**src/rtl/div_cdb_buffer_pkg.sv**
```systemverilog
// Shared RV32I pipeline types: CDB broadcast payload and divide RS output.
package rv32i_types;
    localparam int CDB_NO_PHY_REGS   = 64;
    localparam int CDB_PHY_WIDTH     = $clog2(CDB_NO_PHY_REGS);
    localparam int CDB_ROB_IDX_WIDTH = 5;

    typedef struct packed {
        logic [CDB_PHY_WIDTH-1:0]     pd;
        logic [4:0]                   rd;
        logic [CDB_ROB_IDX_WIDTH-1:0] rob_idx;
        logic [31:0]                  data;
    } cdb_entry_t;

    typedef struct packed {
        logic                         valid;
        logic [31:0]                  rs1_v;
        logic [31:0]                  rs2_v;
        logic [2:0]                   funct3;
        logic [CDB_PHY_WIDTH-1:0]     pd;
        logic [4:0]                   rd;
        logic [CDB_ROB_IDX_WIDTH-1:0] rob_idx;
    } res_station_div_out_s;
endpackage

```
**src/rtl/div_cdb_buffer_if.sv**
```systemverilog
// Divider-side handshakes: issue credit, result push, CDB request/grant, squash.
interface div_cdb_buffer_if import rv32i_types::*; ();
    logic       flush;
    logic       issue_valid;
    logic       issue_ready;
    logic       res_valid;
    cdb_entry_t res_entry;
    logic       cdb_req;
    cdb_entry_t cdb_entry;
    logic       cdb_grant;

    modport master (
        output flush, issue_valid, res_valid, res_entry, cdb_grant,
        input  issue_ready, cdb_req, cdb_entry
    );

    modport slave (
        input  flush, issue_valid, res_valid, res_entry, cdb_grant,
        output issue_ready, cdb_req, cdb_entry
    );
endinterface

```
**src/rtl/div_cdb_buffer_sync_fifo_ptr.sv**
```systemverilog
// Circular result store with wrapping pointers; reads as zero while empty.
module sync_fifo_ptr #(
    parameter int DEPTH = 4,
    parameter int WIDTH = 32,
    localparam int PW = $clog2(DEPTH),
    localparam int CW = PW + 1
) (
    input  logic             clk,
    input  logic             rst_n,
    input  logic             clear,
    input  logic             push,
    input  logic [WIDTH-1:0] push_data,
    input  logic             pop,
    output logic [WIDTH-1:0] head_data,
    output logic [CW-1:0]    count
);
    logic [WIDTH-1:0] mem [DEPTH];
    logic [PW-1:0]    wptr, rptr;
    logic             do_pop;

    assign do_pop = pop && (count != '0);

    always_ff @(posedge clk or negedge rst_n) begin
        if (!rst_n) begin
            wptr  <= '0;
            rptr  <= '0;
            count <= '0;
        end else if (clear) begin
            wptr  <= '0;
            rptr  <= '0;
            count <= '0;
        end else begin
            if (push)   wptr <= wptr + PW'(1);
            if (do_pop) rptr <= rptr + PW'(1);
            count <= count + CW'(push) - CW'(do_pop);
        end
    end

    // Storage carries no reset; empty reads are masked below.
    always_ff @(posedge clk) begin
        if (push && !clear) mem[wptr] <= push_data;
    end

    assign head_data = (count != '0) ? mem[rptr] : '0;
endmodule

```
**src/rtl/div_cdb_buffer.sv**
```systemverilog
// Non-stalling divider result buffer: credit admission, CDB request, flush drop.
module div_cdb_buffer import rv32i_types::*; #(
    parameter int DEPTH         = 4,
    parameter int NO_PHY_REGS   = 64,
    parameter int PHY_WIDTH     = $clog2(NO_PHY_REGS),
    parameter int ROB_IDX_WIDTH = 5
) (
    input logic             clk,
    input logic             rst_n,
    div_cdb_buffer_if.slave bus
);
    localparam int PW = $clog2(DEPTH);
    localparam int CW = PW + 1;

    if (PHY_WIDTH != CDB_PHY_WIDTH || ROB_IDX_WIDTH != CDB_ROB_IDX_WIDTH) begin : g_bad_width
        $error("div_cdb_buffer widths disagree with rv32i_types");
    end
    if (DEPTH < 2 || (1 << PW) != DEPTH) begin : g_bad_depth
        $error("div_cdb_buffer DEPTH must be a power of 2, at least 2");
    end

    logic [CW-1:0] count, inflight, drop_cnt, drop_next;
    logic [CW:0]   occ;
    logic          push, pop;
    cdb_entry_t    head;

    assign push = bus.res_valid && (drop_cnt == '0) && !bus.flush;
    assign pop  = bus.cdb_grant && !bus.flush;

    sync_fifo_ptr #(.DEPTH(DEPTH), .WIDTH($bits(cdb_entry_t))) u_fifo (
        .clk       (clk),
        .rst_n     (rst_n),
        .clear     (bus.flush),
        .push      (push),
        .push_data (bus.res_entry),
        .pop       (pop),
        .head_data (head),
        .count     (count)
    );

    assign bus.cdb_req   = (count != '0);
    assign bus.cdb_entry = head;

    // Credit check uses registered state only, so no input reaches issue_ready.
    assign occ             = {1'b0, count} + {1'b0, inflight};
    assign bus.issue_ready = (occ < (CW+1)'(DEPTH));

    always_ff @(posedge clk or negedge rst_n) begin
        if (!rst_n) begin
            inflight <= '0;
        end else if (bus.issue_valid && !bus.res_valid) begin
            inflight <= inflight + CW'(1);
        end else if (!bus.issue_valid && bus.res_valid && inflight != '0) begin
            inflight <= inflight - CW'(1);
        end
    end

    // Everything still in the divider at the squash is older and must be dropped.
    always_comb begin
        drop_next = inflight + CW'(bus.issue_valid);
        if (bus.res_valid && drop_next != '0) drop_next = drop_next - CW'(1);
    end

    always_ff @(posedge clk or negedge rst_n) begin
        if (!rst_n) begin
            drop_cnt <= '0;
        end else if (bus.flush) begin
            drop_cnt <= drop_next;
        end else if (bus.res_valid && drop_cnt != '0) begin
            drop_cnt <= drop_cnt - CW'(1);
        end
    end
endmodule

```
**src/flat_wrapper.sv**
```systemverilog
// flat-port wrapper written by rule: the top's interface ports become plain ports
module div_cdb_buffer_flat import rv32i_types::*;
#(
    parameter int DEPTH         = 4,
    parameter int NO_PHY_REGS   = 64,
    parameter int PHY_WIDTH     = $clog2(NO_PHY_REGS),
    parameter int ROB_IDX_WIDTH = 5
)
  (clk, rst_n, bus_flush, bus_issue_valid, bus_res_valid, bus_res_entry, bus_cdb_grant, bus_issue_ready, bus_cdb_req, bus_cdb_entry);
  div_cdb_buffer_if bus_i ();
  input logic clk;
  input logic rst_n;
  input wire logic [$bits(bus_i.flush)-1:0] bus_flush;
  input wire logic [$bits(bus_i.issue_valid)-1:0] bus_issue_valid;
  input wire logic [$bits(bus_i.res_valid)-1:0] bus_res_valid;
  input wire logic [$bits(bus_i.res_entry)-1:0] bus_res_entry;
  input wire logic [$bits(bus_i.cdb_grant)-1:0] bus_cdb_grant;
  output wire logic [$bits(bus_i.issue_ready)-1:0] bus_issue_ready;
  output wire logic [$bits(bus_i.cdb_req)-1:0] bus_cdb_req;
  output wire logic [$bits(bus_i.cdb_entry)-1:0] bus_cdb_entry;
  assign bus_i.flush = bus_flush;
  assign bus_i.issue_valid = bus_issue_valid;
  assign bus_i.res_valid = bus_res_valid;
  assign bus_i.res_entry = bus_res_entry;
  assign bus_i.cdb_grant = bus_cdb_grant;
  assign bus_issue_ready = bus_i.issue_ready;
  assign bus_cdb_req = bus_i.cdb_req;
  assign bus_cdb_entry = bus_i.cdb_entry;
  div_cdb_buffer #(.DEPTH(DEPTH), .NO_PHY_REGS(NO_PHY_REGS), .PHY_WIDTH(PHY_WIDTH), .ROB_IDX_WIDTH(ROB_IDX_WIDTH)) u_core (.clk(clk), .rst_n(rst_n), .bus(bus_i));
endmodule
```
**config.mk**
```make
export PLATFORM = asap7
export DESIGN_NAME = div_cdb_buffer_flat
export DESIGN_NICKNAME = d
export VERILOG_FILES = /design/src/rtl/div_cdb_buffer_pkg.sv /design/src/rtl/div_cdb_buffer_if.sv /design/src/rtl/div_cdb_buffer_sync_fifo_ptr.sv /design/src/rtl/div_cdb_buffer.sv /design/src/flat_wrapper.sv
export SDC_FILE = /design/constraint.sdc
export NUM_CORES = 1
export LEC_CHECK = 0
export BUFFER_PORTS_ARGS = -buffer_cell BUFx4_ASAP7_75t_R
export CAP_MARGIN = 5
export CORE_UTILIZATION = 45
export CORNER = WC
export DETAILED_ROUTE_END_ITERATION = 10
export PLACE_DENSITY = 0.67
export SYNTH_ARGS = -nofsm -noshare
export SYNTH_HDL_FRONTEND = slang
export SYNTH_HIERARCHICAL = 1
export SYNTH_MINIMUM_KEEP_SIZE = 0
export SYNTH_SLANG_ARGS = --single-unit
```
**constraint.sdc**
```tcl
# times in ps, capacitances in fF
create_clock -name clk -period 530 [get_ports clk]
set_clock_uncertainty 10 [all_clocks]
set_input_delay 0 -clock clk [delete_from_list [all_inputs] [get_ports clk]]
set_output_delay 0 -clock clk [all_outputs]
set_load 1 [all_outputs]
```
Word level (Yosys, flattened, before mapping)
Memories as Yosys holds them, arrays and structs flattened.
Index checks and enable logic that the tools add are counted.

storage, ports and cells
  register bits = 13
  latch bits = 0
  bits in writable memories = 192
  ROM bits = 0
  input port bits = 54
  output and inout port bits = 50
  logic and storage cells = 52
  memories = 1

memory list
  memory             words  bits a word  read ports  clocked after Yosys merged registers in  write ports  line                                text
  u_core.u_fifo.mem  4      48           1           0                                        1            div_cdb_buffer_sync_fifo_ptr.sv:17  logic [WIDTH-1:0] mem [DEPTH];

operators by class
  add/sub/neg operators = 10
  multiply operators = 0
  div/mod/pow operators = 0
  order comparisons = 1
  eq/ne operators = 0
  shift operators = 0
  muxes and demuxes = 13
  bitwise logic cells = 0
  reduce and logical (&&, ||, !) cells = 22

operators with widths
  cell                   number
  $mux W48               1
  $mux W3                6
  $reduce_bool A3 Y1     4
  $logic_and A1 B1 Y1    10
  $sub A3 B1 Y3 const B  3
  $mux W2                4
  $reduce_bool A2 Y1     4
  $add A3 B1 Y3          2
  $add A2 B1 Y2 const B  2
  $add A3 B3 Y4          1
  $lt A4 B3 Y1 const B   1
  $add A3 B1 Y3 const B  1
  $logic_not A1 Y1       3
  $logic_not A3 Y1       1
  $sub A3 B1 Y3          1
  $mux W1                2

Longest topological paths before layout
Gate-level depths: netlist (run 1).

  depth after elaboration = 6
  mapped depth = 10
  mapped depth without buffers = 8

Cells and area by module
Netlist (run 1), hierarchy kept.

by module, submodules not included
  module          instances  cells an instance  area an instance (µm²)  sequential area each (µm²)
  sync_fifo_ptr   1          1,200              147.914                 58.641
  div_cdb_buffer  1          60                 7.888                   2.274

Worst setup path before layout (run 1)
OpenSTA, ideal clock, no wires.

  path type = reg2reg
  start = reg u_core.drop_cnt[0]
  end = reg u_core.u_fifo.count[2]
  library setup time = 33.9 ps
  data arrival time = 538.8 ps
  setup slack = -52.7 ps
  cell stages (with the launch flop) = 10
  buffers on the path = 2
  clock period less this slack = 582.7 ps
  cells stage by stage = DFFASRHQNx1 AND5x1 BUFx2 BUFx2 XOR2x2 NAND2x1 FAx1 XNOR2x2 XNOR2x2 AND2x2

on the way
  cells in the longest elaborated chain, start to end = 6

ends and longest elaborated chain
  element                           line                                text
  start, declared                   div_cdb_buffer.sv:22                logic [CW-1:0] count, inflight, drop_cnt, drop_next;
  start signal, assigned            div_cdb_buffer.sv:68                drop_cnt <= drop_next;
  start signal, assigned            div_cdb_buffer.sv:70                drop_cnt <= drop_cnt - CW'(1);
  $logic_not A3 Y1                  div_cdb_buffer.sv:27                assign push = bus.res_valid && (drop_cnt == '0) && !bus.flush;
  $logic_and A1 B1 Y1 (2 in a row)  div_cdb_buffer.sv:27
  net u_core.push                   div_cdb_buffer.sv:24                logic push, pop;
  $add A3 B1 Y3                     div_cdb_buffer_sync_fifo_ptr.sv:35  count <= count + CW'(push) - CW'(do_pop);
  $sub A3 B1 Y3                     div_cdb_buffer_sync_fifo_ptr.sv:35
  $mux W3                           div_cdb_buffer_sync_fifo_ptr.sv:28  end else if (clear) begin
  end signal, assigned              div_cdb_buffer_sync_fifo_ptr.sv:35
  end, declared                     div_cdb_buffer_sync_fifo_ptr.sv:15  output logic [CW-1:0] count

The timed path passes the listed nets, and every way through them passes these cells.
A chain may end at the register's enable or synchronous reset.

Worst setup path in the final report (run 1)
  start = reg u_core.u_fifo.rptr[0]
  end = out bus_cdb_entry[24]

on the way
  cells in the longest elaborated chain, start to end = 2

ends and longest elaborated chain
  element                 line                                text
  start, declared         div_cdb_buffer_sync_fifo_ptr.sv:18  logic [PW-1:0] wptr, rptr;
  start signal, assigned  div_cdb_buffer_sync_fifo_ptr.sv:34  if (do_pop) rptr <= rptr + PW'(1);
  $mem_v2 Z4 W48          n/a
  $mux W48                div_cdb_buffer_sync_fifo_ptr.sv:44  assign head_data = (count != '0) ? mem[rptr] : '0;
  end, declared           flat_wrapper.sv:20                  output wire logic [$bits(bus_i.cdb_entry)-1:0] bus_cdb_entry;

No other way between the ends.

==> results.toml, run 1 <==
[synthesis]
netlist_top_cells_area = "DFFHQNx1 36%, AND5x1 11%, OA211x2 7.6%"
netlist_area_um2 = 155.8
async_flop_share_pct = 6.341
ys.flop_type = "DFFHQNx1"
synth_top_cell_by_area = "DFFHQNx1"
syn_inst = 1260
syn_avg_cell_area_um2 = 0.1237
yosys_warnings = 34
synth.top_cell.area_share_pct = 35.93
synth_cell_type_count = 37
ys_seq_elements = 205
yosysSeqAreaShare_pct = 39.10

[critical_path]
cp_slowest_stage_delay_ps = 93
crit_type = "reg -> out"
reg2regPathDepth = 5
path_depth = 6
regToRegSetupSlack_ps = 13
worst_path_max_delay_cell = "DFFASRHQNx1"
cp_data_arrival_time_ps = 511
crit_path_end_kind = "primary output"
startpoint = "u_core/u_fifo/rptr[0]$_DFFE_PN0P_"
crit_required_ps = 520
cp-start-kind = "flip-flop"
path_buf_inv = 3
cp_max_fo = 37
reg2reg_from = "u_core/drop_cnt[1]$_DFFE_PN0P_"
reg2reg_to = "u_core/u_fifo/mem[0][25]$_DFFE_PP_"
endpoint = "bus_cdb_entry[24]"
critical-path-top-delay-family = "buffers and inverters"
path_cells = "BUFx6f -> BUFx12 -> NAND2x2 -> OA211x2 -> OA21x2 -> BUFx4"

[global_routing]
grt_max_degree = 111
grt_pass1_vias = 11700
overflow = 0
grt_pass1_wl_um = 5833
groute.usage.overall_pct = 10.19

[route]
antenna_left = 0
vias = 12960
vias_per_cell = 7.810
wl_um = 3733
drc = 0
routedWlPerCell_um = 2.249
drt_iter0_drc = 257
first_pass_iters = 4

[power_and_ir_drop]
powerDensity_mw_per_mm2 = 6823
ir_drop_mv = 2.126
p_leak_uw = 2.493
total_power_uw = 1255

[finish]
fin_nets = 1562
fill_cells = 1821
layoutNonFillerInstCount = 1660
layout_commonest_cell = "BUFx2"
antennaDiodeCount = 0
mostFrequentLayoutCells = "248 x BUFx2, 203 x INVx1, 192 x DFFHQNx1"
area_growth_pct = 18.04
drive_gt1_share_pct = 42.98

[sta]
setup_viol = 0
slew_viol_final = 0
fin_crit_ps = 521.2
whs_ps = 9.384
tightest_slew_ps = 262.7
max_freq_ghz = 1.919
fin_ws_ps = 8.843
period_share_pct = 98.33
timing.max_slew.rel_slack_pct = 17.90
hold_viol = 0
tns_ps = 0

[clocking]
htree_levels = 1
clkSlewWorstSetupHoldPaths_ps = 22
cts_sinks = 205
insertion_delay_ps = 141
cts_made_buffers = 26
clockRootBuffer = "BUFx4"
clock_path_buffers = 3
tritoncts = "done"

[die]
dieArea_um2 = 424.6
core_area_um2 = 341.1
dieHeight_um = 20.61
num_rows = 68
num_io_pins = 104
fp.dieW_um = 20.61
start_util_pct = 45.68

[job]
cap_viol_max_count = 0

[placement]
dpl.hpwl_um = 1999
place_congestion = 0.5488
io_buffers = 103
post-place-ws_ps = 51.33
placed_cells = 1398

[hold_path]
hp-start = "bus_res_entry[20]"
hold_class = "in -> reg"

[outcome]
status = "completed"
## through the flow
stage,area [µm²],utilization [%]
finish,183.9,53.92
detailed placement,161.4,47.34
floorplan,156.7,-
global placement,161.4,47.34
global route,183.9,53.92
CTS,183.2,53.72
## layout make-up
| type | instances | area (µm²) | share of cell area (%) |
|---|---|---|---|
| clock buffers | 44 | 5.919 | 3.219 |
| well taps | 136 | 3.966 | 2.156 |
| repair buffers | 354 | 29.86 | 16.24 |
| clock inverters | 1 | 0.07290 | 0.03964 |
| flip-flops and latches | 205 | 60.92 | 33.12 |
| tie cells | 13 | 0.5686 | 0.3092 |
| multi-input cells | 698 | 73.25 | 39.83 |
| inverters | 209 | 9.360 | 5.090 |
## registers in the layout (all words and copies together), names as in the netlist
name                 count
u_core/u_fifo/wptr       2
u_core/u_fifo/mem      192
u_core/drop_cnt          3
u_core/inflight          3
u_core/u_fifo/rptr       2
u_core/u_fifo/count      3
## what timing repair did
item / in CTS / in global routing
endpoints found under the hold margin: 215 / 0
cloned: 0 / 1
setup endpoints to repair: 48 / 48
hold buffers: 215 / 0
setup buffers: 0 / 1
gates resized for setup: 6 / 16
## tightest hold or removal path, stage by stage
cell and delay, ps:
BUFx2 19, BUFx2 23, BUFx4 30, BUFx2 29, OR5x1 31, OA21x2 25
## per-layer routing
layer  vias to the layer above  wire length, µm  global-route usage, %
M7                           -                0                      0
M6                           0                0                      0
M5                           0               84                  1.831
M4                          99              392                  1.921
M3                         888             1810                  20.88
M2                        6970             1446                  24.74
M1                        5007                -                      -
## kinds of logic after synthesis
| family | count (synthesis) | share of synthesized area (%) |
|---|---|---|
| compound gates | 357 | 23.47 |
| buf+inv | 355 | 13.98 |
| simple gates | 333 | 22.56 |
| flops | 205 | 39.10 |
| xor+xnor | 6 | 0.6176 |
| fa+ha+maj | 2 | 0.2152 |
| other cells | 2 | 0.05615 |
## cell usage after synthesis, types with 9 or more instances
cell / number
INVx1: 205
DFFHQNx1: 192
AND5x1: 147
AO21x1: 121
BUFx2: 115
OA211x2: 102
NAND2x1: 98
OA21x2: 98
OR5x1: 48
AO21x2: 26
BUFx3: 16
DFFASRHQNx1: 13
AND2x2: 10
BUFx6f: 9
## worst min path at each step
stage                                         end  slack, ps  cells after the start
3_5_place_dp       u_core/inflight[1]$_DFFE_PN0P_        0.5                      1
5_1_grt        u_core/u_fifo/mem[3][18]$_DFFE_PP_        0.9                      6
4_1_cts        u_core/u_fifo/mem[3][20]$_DFFE_PP_          4                      6
3_3_place_gp       u_core/inflight[1]$_DFFE_PN0P_        0.3                      1
2_1_floorplan      u_core/drop_cnt[0]$_DFFE_PN0P_        -38                      0
6_report       u_core/u_fifo/mem[3][20]$_DFFE_PP_          9                      6
## report_power, final
group          internal, µW  leakage, µW  switching [µW]  total [µW]
clock network           157        0.105             126         283
registers               470        0.533            38.5         509
logic                   260         1.85             200         462
total                   888         2.49             365        1250
(Power assumes the default switching activity.)
==> inputs of run 2 (changes only) <==
--- a/config.mk
+++ b/config.mk
@@ -10,7 +10,6 @@
 export CORE_UTILIZATION = 45
 export CORNER = WC
 export DETAILED_ROUTE_END_ITERATION = 10
-export PLACE_DENSITY = 0.67
 export SYNTH_ARGS = -nofsm -noshare
 export SYNTH_HDL_FRONTEND = slang
 export SYNTH_HIERARCHICAL = 1
==> constraint.sdc (replaced) <==
# times in ps, capacitances in fF
create_clock -name clk -period 600 [get_ports clk]
set_clock_uncertainty 10 [all_clocks]
set_input_delay 0 -clock clk [delete_from_list [all_inputs] [get_ports clk]]
set_output_delay 0 -clock clk [all_outputs]
set_load 1 [all_outputs]
==> results.toml, run 2 (synthesized netlist as in run 1, its figures left out) <==
[finish]
layout_commonest_cell = "BUFx2"
fill_cells = 1879
largest_register = "u_core/u_fifo/mem"
largest_reg_flops = 192
area_growth_pct = 18.22
drive_gt1_share_pct = 43.11
mostFrequentLayoutCells = "252 x BUFx2, 203 x INVx1, 192 x DFFHQNx1"
finalCoreUtilization_pct = 54.01
fin_nets = 1565
layoutNonFillerInstCount = 1667
multi_input_area_um2 = 73.02
antennaDiodeCount = 0
regArea_um2 = 60.92

[route]
drc = 0
first_pass_iters = 4
m2_length_um = 1574
routedWlPerCell_um = 2.298
wl_m3_um = 1817
vias_per_cell = 7.824
wl_um = 3831
vias = 13040
wl_m4_um = 355
antenna_left = 0
drt_iter0_drc = 318

[critical_path]
cp_slowest_stage_delay_ps = 109
worst_path_max_delay_cell = "BUFx5"
crit_path_end_kind = "primary output"
crit_required_ps = 590
crit_type = "reg -> out"
cp_data_arrival_time_ps = 569
critical-path-top-delay-family = "buffers and inverters"
cp-start-kind = "flip-flop"
path_cells = "BUFx5 -> NAND2x1 -> OA211x2 -> OA21x2 -> BUFx4"
path_buf_inv = 2
cp_max_fo = 72

[power_and_ir_drop]
powerDensity_mw_per_mm2 = 6183
total_power_uw = 1139
ir_drop_mv = 1.639
p_leak_uw = 2.487

[die]
fp.dieW_um = 20.61
start_util_pct = 45.68
num_io_pins = 104
num_rows = 68
dieHeight_um = 20.61
dieArea_um2 = 424.6
core_area_um2 = 341.1

[clocking]
cts_made_buffers = 27
clock_path_buffers = 3
insertion_delay_ps = 145
tritoncts = "done"
post-cts-setup-buffers = 0
clkSlewWorstSetupHoldPaths_ps = 23
clockRootBuffer = "BUFx4"
cts_sinks = 205
htree_levels = 1

[sta]
fin_crit_ps = 578.8
timing.max_slew.rel_slack_pct = 10.42
rsz0062_at_grt = "no"
whs_ps = 5.954
hold_viol = 0
tns_ps = 0
slew_viol_final = 0
period_share_pct = 96.47
setup_viol = 0
tightest_slew_ps = 286.7
max_freq_ghz = 1.728

[outcome]
status = "completed"

[placement]
io_buffers = 103
place_congestion = 0.5448
placed_cells = 1393
dpl.hpwl_um = 1955

[job]
cap_viol_max_count = 0

[hold_path]
hold_class = "in -> reg"

[global_routing]
grt_max_degree = 148
grt_pass1_wl_um = 5977
overflow = 0
groute.usage.overall_pct = 10.58
grt_pass1_vias = 11670
-- run 2: cell count changes in the layout (fill, tap and decap cells not counted), moves of 2 or more --
cell	previous run	this run
INVx2	1	3
BUFx2	248	252
BUFx10	0	2
BUFx8	25	27
-- run 2: layer usage --
| layer | part of all wire [%] | up-vias | global-route usage [%] |
|---|---|---|---|
| M5 | 2.2 | 0 | 1.841 |
| M4 | 9.3 | 86 | 1.858 |
| M6 | 0 | 0 | 0 |
| M3 | 47 | 806 | 20.95 |
| M7 | 0 | - | 0 |
| M2 | 41 | 7134 | 26.72 |
| M1 | - | 5017 | - |
-- run 2: worst paths after layout --
kind | start | to | slack (ps) | depth (start not counted)
min in group asynchronous | rst_n | u_core/inflight[0]$_DFFE_PN0P_ | 21 | 8
max in group asynchronous | rst_n | u_core/u_fifo/rptr[0]$_DFFE_PN0P_ | 517 | 8
worst max register to register | u_core/drop_cnt[0]$_DFFE_PN0P_ | u_core/u_fifo/mem[2][26]$_DFFE_PP_ | 37 | 5
worst max-delay path | u_core/u_fifo/rptr[0]$_DFFE_PN0P_ | bus_cdb_entry[34] | 21 | 5
worst min-delay path | bus_res_entry[35] | u_core/u_fifo/mem[3][35]$_DFFE_PP_ | 6 | 6
worst min register to register | u_core/u_fifo/mem[0][24]$_DFFE_PP_ | u_core/u_fifo/mem[0][24]$_DFFE_PP_ | 71 | 1
-- run 2: power by group --
| group | switching, µW | total [µW] | internal (µW) |
|---|---|---|---|
| registers | 34.8 | 451 | 415 |
| clock network | 118 | 283 | 165 |
| logic | 175 | 405 | 228 |
-- run 2: what timing repair did --
item,in CTS,in global routing
gates resized for setup,0,0
hold buffers,214,10
endpoints found under the hold margin,216,17
-- run 2: layout make-up --
class                      count  share of cell area, %
clock inverter                 1                0.03958
multi-input combinational    698                  39.64
sequential                   205                  33.07
timing repair buffer         356                  15.96
clock buffer                  49                  3.768
inverter                     209                  5.058
tie                           13                 0.3087
tap                          136                  2.153
-- run 2: stage by stage --
stage	worst slack [ps]	area (µm²)
after floorplan	17.34	156.3
after global placement	83.94	160.8
after detailed placement	80.91	160.8
after CTS	27.80	183.5
after global routing	5.426	184.2
final	21.17	184.2
-- run 2: worst reg2reg max path: cells and delay by family (launching register included) --
kind,cells,stage delay (ps)
AO/OA/AOI/OAI,1,22
buffers and inverters,2,167
flip-flops,1,114
AND/OR/NAND/NOR,2,223
